===== src/rtl/clkspec_mod16_16_seq_if.sv =====
// Operand/remainder handshake bundle between the GCD controller (master) and the modulus block (slave).
// Operands use a valid/ready accept; the remainder is held under out_valid until out_ready.
interface clkspec_mod16_16_seq_if #(
  parameter int WIDTH = 16
);
  logic [WIDTH-1:0] dd;
  logic [WIDTH-1:0] dv;
  logic             in_valid;
  logic             in_ready;
  logic [WIDTH-1:0] rm;
  logic             out_valid;
  logic             out_ready;

  modport master (
    output dd, dv, in_valid, out_ready,
    input  in_ready, rm, out_valid
  );

  modport slave (
    input  dd, dv, in_valid, out_ready,
    output in_ready, rm, out_valid
  );
endinterface


===== src/rtl/clkspec_mod16_16_seq.sv =====
// Sequential rm = dd mod dv, restoring shift-subtract at one bit per clock: WIDTH cycles, or 1 when dv==0 or dd<dv.
// One operation in flight; operands only taken in IDLE, remainder held in DONE until out_ready.
module clkspec_mod16_16_seq #(
  parameter int WIDTH = 16
) (
  input  logic                  clk,
  input  logic                  reset,
  clkspec_mod16_16_seq_if.slave bus
);

  localparam int CW = (WIDTH > 1) ? $clog2(WIDTH) : 1;
  localparam logic [CW-1:0] LAST = CW'(WIDTH - 1);

  typedef enum logic [1:0] {
    IDLE = 2'd0,
    CALC = 2'd1,
    DONE = 2'd2
  } state_t;

  state_t           state;
  logic [WIDTH-1:0] dividend;
  logic [WIDTH-1:0] divisor;
  logic [WIDTH-1:0] rem;
  logic [CW-1:0]    count;
  logic [WIDTH-1:0] rm_q;
  logic             in_ready_q;
  logic             out_valid_q;

  logic [WIDTH:0]   shifted;
  logic [WIDTH:0]   diff;
  logic [WIDTH-1:0] step;

  // The restored remainder is always below dv, so it fits in WIDTH bits; only
  // the shifted trial value needs the extra bit. A borrow out of the trial
  // subtraction means shifted < dv and the old value is kept.
  always_comb begin
    shifted = {rem, dividend[WIDTH-1]};
    diff    = shifted - {1'b0, divisor};
    step    = diff[WIDTH] ? shifted[WIDTH-1:0] : diff[WIDTH-1:0];
  end

  always_ff @(posedge clk) begin
    if (!reset) begin
      state       <= IDLE;
      dividend    <= '0;
      divisor     <= '0;
      rem         <= '0;
      count       <= '0;
      rm_q        <= '0;
      in_ready_q  <= 1'b1;
      out_valid_q <= 1'b0;
    end else begin
      case (state)
        IDLE: begin
          if (bus.in_valid) begin
            dividend   <= bus.dd;
            divisor    <= bus.dv;
            in_ready_q <= 1'b0;
            if (bus.dv == '0 || bus.dd < bus.dv) begin
              rm_q        <= bus.dd;
              out_valid_q <= 1'b1;
              state       <= DONE;
            end else begin
              rem   <= '0;
              count <= '0;
              state <= CALC;
            end
          end
        end
        CALC: begin
          dividend <= {dividend[WIDTH-2:0], 1'b0};
          rem      <= step;
          if (count == LAST) begin
            count       <= '0;
            rm_q        <= step;
            out_valid_q <= 1'b1;
            state       <= DONE;
          end else begin
            count <= count + 1'b1;
          end
        end
        DONE: begin
          if (bus.out_ready) begin
            out_valid_q <= 1'b0;
            in_ready_q  <= 1'b1;
            state       <= IDLE;
          end
        end
        default: begin
          state       <= IDLE;
          in_ready_q  <= 1'b1;
          out_valid_q <= 1'b0;
        end
      endcase
    end
  end

  assign bus.in_ready  = in_ready_q;
  assign bus.out_valid = out_valid_q;
  assign bus.rm        = rm_q;

endmodule


===== src/flat_wrapper.sv =====
// flat-port wrapper written by rule: the top's interface ports become plain ports
module clkspec_mod16_16_seq_flat 
#(
  parameter int WIDTH = 16
)
  (clk, reset, bus_dd, bus_dv, bus_in_valid, bus_out_ready, bus_in_ready, bus_rm, bus_out_valid);
  clkspec_mod16_16_seq_if #(.WIDTH(WIDTH)) bus_i ();
  input  logic clk;
  input  logic reset;
  input wire logic [$bits(bus_i.dd)-1:0] bus_dd;
  input wire logic [$bits(bus_i.dv)-1:0] bus_dv;
  input wire logic [$bits(bus_i.in_valid)-1:0] bus_in_valid;
  input wire logic [$bits(bus_i.out_ready)-1:0] bus_out_ready;
  output wire logic [$bits(bus_i.in_ready)-1:0] bus_in_ready;
  output wire logic [$bits(bus_i.rm)-1:0] bus_rm;
  output wire logic [$bits(bus_i.out_valid)-1:0] bus_out_valid;
  assign bus_i.dd = bus_dd;
  assign bus_i.dv = bus_dv;
  assign bus_i.in_valid = bus_in_valid;
  assign bus_i.out_ready = bus_out_ready;
  assign bus_in_ready = bus_i.in_ready;
  assign bus_rm = bus_i.rm;
  assign bus_out_valid = bus_i.out_valid;
  clkspec_mod16_16_seq #(.WIDTH(WIDTH)) u_core (.clk(clk), .reset(reset), .bus(bus_i));
endmodule

===== config.mk =====
export PLATFORM = asap7
export DESIGN_NAME = clkspec_mod16_16_seq_flat
export DESIGN_NICKNAME = d
export VERILOG_FILES = /design/src/rtl/clkspec_mod16_16_seq_if.sv /design/src/rtl/clkspec_mod16_16_seq.sv /design/src/flat_wrapper.sv
export SDC_FILE = /design/constraint.sdc
export NUM_CORES = 1
export LEC_CHECK = 0
export ABC_CLOCK_PERIOD_IN_PS = 322
export BUFFER_PORTS_ARGS = -buffer_cell BUFx4_ASAP7_75t_R
export CORE_UTILIZATION = 35
export CORNER = BC
export DETAILED_ROUTE_END_ITERATION = 10
export REMOVE_ABC_BUFFERS = 1
export SETUP_SLACK_MARGIN = 5.0
export SYNTH_ARGS = -nofsm -noshare
export SYNTH_HDL_FRONTEND = slang
export SYNTH_SLANG_ARGS = --single-unit

===== constraint.sdc =====
# times in ps, capacitances in fF
create_clock -name clk -period 322 [get_ports clk]
set_input_delay 16.1 -clock clk [delete_from_list [all_inputs] [get_ports clk]]
set_output_delay 16.1 -clock clk [all_outputs]
set_load 1 [all_outputs]

After elaboration in Yosys (flattened, before gate mapping)
Cells that the tools add are included.
- mux-type cells: 27
- add/sub/neg operators: 2
- reductions and logical operators: 11
- bitwise operators: 1
- order comparisons: 1
- equality and inequality tests: 8
- operators with widths (operator ; count):
    $mux 16 ; 7
    $pmux 16 s2 ; 3
    $sub 17x16->17 ; 1
    $logic_not 16->1 ; 1
    $lt 16x16->1 ; 1
    $mux 4 ; 3
    $reduce_and 3->1 ; 3
    $mux 2 ; 4
    $pmux 4 s2 ; 1
    $reduce_and 4->1 ; 2
    $mux 1 ; 6
    $ne 2x2->1 const B ; 3
    $pmux 1 s3 ; 2
    $pmux 2 s3 ; 1
    $add 4x1->4 const B ; 1
    $eq 4x4->1 const B ; 1
    $ne 2x1->1 const B ; 2
    $reduce_and 2->1 ; 2
    $eq 2x1->1 const B ; 1
    $eq 2x2->1 const B ; 1
    $logic_not 2->1 ; 1
    $reduce_bool 2->1 ; 1
    $logic_or 1x1->1 ; 1
    $not 1->1 ; 1
- output and inout bits: 18
- word-level logic and storage cells: 58
- input bits: 36
- bits in registers: 72

Longest topological paths before layout
- depth in word-level cells: 5
- depth in mapped cells: 15
- gate-level depth less buffers: 13

Least setup slack after synthesis
OpenSTA, ideal clock, no wires.
- path kind: flip-flop to flip-flop
- start point: register u_core.divisor[0]
- end point: register u_core.rem[6]
- arrival: 304.1 ps
- slack: 2.8 ps
- clock period less this slack: 319.2 ps
- cell stages (with the launch flop): 16
- library setup time: 15.1 ps
- path through: DFFHQNx1 > INVx1 > NAND2x1 > INVx1 > FAx1 > AO21x1 > AO221x1 > AO221x2 > AND3x4 > OA211x2 > BUFx6f > NAND2x2 > BUFx12f > AND3x1 > OA21x2 > OA21x2
- cells in the longest elaborated chain, start to end: 3
- ends and longest elaborated chain (item ; RTL line ; text):
    start, declared ; clkspec_mod16_16_seq.sv:22 ; logic [WIDTH-1:0] divisor;
    start signal, assigned ; clkspec_mod16_16_seq.sv:57 ; divisor <= bus.dv;
    $sub 17x16->17 ; clkspec_mod16_16_seq.sv:38 ; diff = shifted - {1'b0, divisor};
    $mux 16 ; clkspec_mod16_16_seq.sv:39 ; step = diff[WIDTH] ? shifted[WIDTH-1:0] : diff[WIDTH-1:0];
    $pmux 16 s2 ; clkspec_mod16_16_seq.sv:53 ; case (state)
    end signal, assigned ; clkspec_mod16_16_seq.sv:72 ; rem <= step;
    end, declared ; clkspec_mod16_16_seq.sv:23 ; logic [WIDTH-1:0] rem;
No other way between the ends.
A chain may end at the register's enable or synchronous reset.

Worst setup path in the final report
- start point: register u_core.divisor[0]
- end point: register u_core.rm_q[8], in the netlist u_core.bus.rm[8]
- cells in the longest elaborated chain, start to end: 4
- ends and longest elaborated chain (item ; RTL line ; text):
    $sub 17x16->17 ; clkspec_mod16_16_seq.sv:38 ;
    $mux 16 ; clkspec_mod16_16_seq.sv:39 ;
    $mux 16 ; clkspec_mod16_16_seq.sv:73 ; if (count == LAST) begin
    $pmux 16 s2 ; clkspec_mod16_16_seq.sv:53 ;
    end signal, assigned ; clkspec_mod16_16_seq.sv:60 ; rm_q <= bus.dd;
    end signal, assigned ; clkspec_mod16_16_seq.sv:75 ; rm_q <= step;
    end, declared ; clkspec_mod16_16_seq.sv:25 ; logic [WIDTH-1:0] rm_q;
No other way between the ends. The select of a mux whose other input is x is not followed.

==> run_results.csv <==
group,metric,value,unit
cells_and_area,syn2layout_area_growth,16.5,%
clocking,numCtsBuffers,9,
sta,fin_skew,3.48,ps
yosys,ys_types,47,
global_routing,grt_overflow_total,0,
sta,worst_pin_slew,126,ps
yosys,synth.avg_cell_area,0.122,um^2
die,initial_core_util,35.8,%
die,die_h,16.3,um
global_routing,grt.total_usage,7.82,%
critical_path,cpPeakStageDelay,43,ps
cells_and_area,regArea,21.0,um^2
die,rows,52,
detailed_routing,ant_nets,0,
yosys,synth_area,72.0,um^2
power_and_ir_drop,p_sw,0.000622,W
power_and_ir_drop,combPwrFrac,51.9,%
power_and_ir_drop,pwr-share-clk,17.9,%
clocking,htree_levels,3,
yosys,netlist_instances,591,
critical_path,slowest_stage,"DFFHQNx1",
sta,timing.setup.tns,0,ps
cells_and_area,nFillCells,1027,
detailed_routing,post_drt_wl_per_cell,2.22,um
detailed_routing,first_pass_iters,3,
sta,fmax,3190,MHz
detailed_routing,wl_m3,841,um
power_and_ir_drop,ir_drop,5.59,mV
power_and_ir_drop,powerDensity,20800,nW/um^2
global_routing,grt_pass1_vias,5160,
cells_and_area,fin_area,83.8,um^2
sta,finalCriticalPeriod,313,ps
clocking,tritoncts,"built",
power_and_ir_drop,leakage,56.1,nW
die,dieArea,267,um^2
critical_path,crit_type,"flop to flop",
sta,slew_viol_final,0,
yosys,ys_seq_area_share,29.2,%
global_routing,grt_max_degree,71,
sta,setup_violations,0,
power_and_ir_drop,total_power,0.00174,W
place,port_buffers,53,
flow_run,drv_cap,0,
critical_path,crit_chain,"INVx1 > NAND2x1 > INVx2 > FAx1 > AO21x1 > AO221x1 > AO221x2 > AND3x4 > OA211x2 > NAND2x2 > BUFx3 > OA21x2 > XNOR2x2 > AOI211x1",
detailed_routing,remaining_drc_errors,0,
critical_path,critPathCaptureType,"flop",
worst_hold_path,hp-class,"input port to flop",
critical_path,required,358,ps
critical_path,crit_path_start_kind,"flop",
place,place.detailed.hpwl,1260,um
global_routing,grt_pass1_wl,2630,um
status,outcome,"complete, no violations",
detailed_routing,m2Wirelength,702,um
clocking,cts_sinks,72,
clocking,clk_latency,48,ps
clocking,clk_pin_slew,17,ps
die,core-area,201,um^2
sta,holdWs,3.85,ps
sta,rsz0062_at_grt,"true",
critical_path,path_delay_family,"compound AO/OA/AOI/OAI gates",
detailed_routing,drt_iter0_drc,116,
place,globalplace.congestion,0.557,
place,pre_cts_ws,-4.49,ps
sta,relSlewSlack,60.5,%
detailed_routing,vias,5736,
yosys,synth-seq-cells,72,
sta,final_hold_viol_count,0,
critical_path,arrival,349,ps
die,ioPinCount,54,
power_and_ir_drop,share_seq_of_total_power,30.1,%
critical_path,cp_max_fo,4,
power_and_ir_drop,internal-power,0.00112,W
cells_and_area,n_antenna_cell,0,
critical_path,cp_num_buf_inv,3,
detailed_routing,totalWireLength,1730,um
cells_and_area,multi_input_area,44.6,um^2
power_and_ir_drop,switching_share,35.8,%
cells_and_area,nets,706,
clocking,ctsRootBufferMaster,"BUFx4",
cells_and_area,drive_above_1_share,45.8,%
yosys,yosysWarnings,1,
sta,fin_crit_sh,97.2,%
detailed_routing,wl_m4,131,um
detailed_routing,viasPerCell,7.37,
sta,layout_setup_ws,8.95,ps
place,postPlaceCellArea,79.1,um^2
clocking,cts.path.max_buffers,2,
die,die_w,16.3,um
[placed cells by master (no fill, tap or decap), drive strengths merged, types with 3 or more instances in the layout]
cell | netlist | routed
MAJ | 11 | 11
XNOR2 | 21 | 21
DFFHQN | 72 | 72
NAND2 | 44 | 44
OR2 | 4 | 4
OA211 | 42 | 42
AO32 | 7 | 7
OR4 | 10 | 10
BUF | 31 | 112
OR5 | 3 | 3
OR3 | 9 | 9
AO21 | 46 | 46
OA21 | 49 | 49
AND2 | 42 | 42
AO221 | 7 | 7
AND4 | 4 | 4
AND3 | 22 | 22
INV | 82 | 84
OAI22 | 3 | 3
XOR2 | 7 | 7
OA31 | 4 | 4
OAI21 | 23 | 23
NOR2 | 15 | 15
OA22 | 3 | 3
AOI21 | 11 | 11
AO22 | 8 | 8
[final cells by class]
type | instances | area share (%)
Multi-Input combinational cell | 406 | 53.2
Sequential cell | 72 | 25.0
Timing Repair Buffer | 98 | 11.0
Inverter | 82 | 4.35
Tap cell | 104 | 3.62
Clock buffer | 14 | 2.59
Clock inverter | 2 | 0.174
[cell usage after synthesis (all sizes together)]
master	count	area, um^2
AND2	42	3.79
AND3	22	2.04
AND4	4	0.423
AND5	1	0.117
AO21	46	4.02
AO22	8	1.06
AO221	7	1.05
AO31	2	0.467
AO32	7	0.816
AOI21	11	1.28
AOI211	2	0.350
AOI22	2	0.292
BUF	31	2.92
DFFHQN	72	21.0
FA	1	0.204
INV	82	3.63
MAJ	11	1.44
NAND2	44	3.91
NAND3	1	0.160
NOR2	15	1.31
NOR3	2	0.321
OA21	49	5.00
OA211	42	4.90
OA22	3	0.437
OA31	4	0.875
OAI21	23	2.68
OAI22	3	0.437
OR2	4	0.350
OR3	9	0.802
OR4	10	1.02
OR5	3	0.350
XNOR2	21	3.37
XOR2	7	1.12
[tightest hold or removal path, cell delays in order]
cell	delay [ps]
BUFx4	16
INVx1	9
OAI21x1	6
OA21x2	16
[registers in the layout, summed over array words and instances, names as in the netlist]
name / count
u_core.bus.rm: 16
u_core.count: 4
u_core.divisor: 16
u_core.state: 2
u_core.dividend: 16
u_core.rem: 16
u_core.bus.in_ready: 1
u_core.bus.out_valid: 1
[stage by stage]
| step | util, % | cells |
|---|---|---|
| 2_1_floorplan | - | 560 |
| 3_3_place_gp | 39.3 | 735 |
| 3_5_place_dp | 39.3 | 735 |
| 4_1_cts | 41.3 | 771 |
| 5_1_grt | 41.7 | 778 |
| 6_report | 41.7 | 778 |
[power by group through the flow]
stage	logic, W	clock network (W)	registers [W]
after floorplan	0.000674	0	0.000536
after global placement	0.000850	0	0.000538
after detailed placement	0.000854	0	0.000538
after CTS	0.000874	0.000315	0.000525
after global routing	0.000939	0.000325	0.000528
final	0.000904	0.000312	0.000524
[logic make-up after synthesis]
family | synth area share [%]
buffers and inverters | 9.10
XOR/XNOR | 6.24
adder cells (fa/ha/maj) | 2.29
flip-flops | 29.2
AND/OR/NAND/NOR | 20.3
AO/OA/AOI/OAI | 32.9
[metal layers]
metal | share of wire, % | vias to the layer above | track usage, %
M1 | - | 2205 | -
M2 | 41 | 3190 | 18.3
M3 | 49 | 287 | 15.6
M4 | 7.6 | 54 | 1.65
M5 | 2.9 | 0 | 2.38
M6 | 0 | 0 | 0
M7 | 0 | - | 0
[timing repair]
action,in CTS,in global routing
setup buffers,3,7
hold buffers,17,0
endpoints found under the setup margin,16,26
resized for setup,0,6
endpoints found under the hold margin,17,0
pin swaps,1,14
[worst paths after layout]
check | slack [ps] | start | endpoint | cells past startpoint
worst max-delay path | 9 | u_core.divisor[0]$_SDFFE_PN0P_ | u_core.bus.rm[8]$_SDFFE_PN0P_ | 14
worst max register to register | 9 | u_core.divisor[0]$_SDFFE_PN0P_ | u_core.bus.rm[8]$_SDFFE_PN0P_ | 14
worst min register to register | 46 | u_core.rem[12]$_SDFFE_PN0P_ | u_core.rem[12]$_SDFFE_PN0P_ | 1
worst min-delay path | 4 | bus_dd[1] | u_core.bus.rm[1]$_SDFFE_PN0P_ | 4
Note: power is estimated with default switching activity, not from simulation.
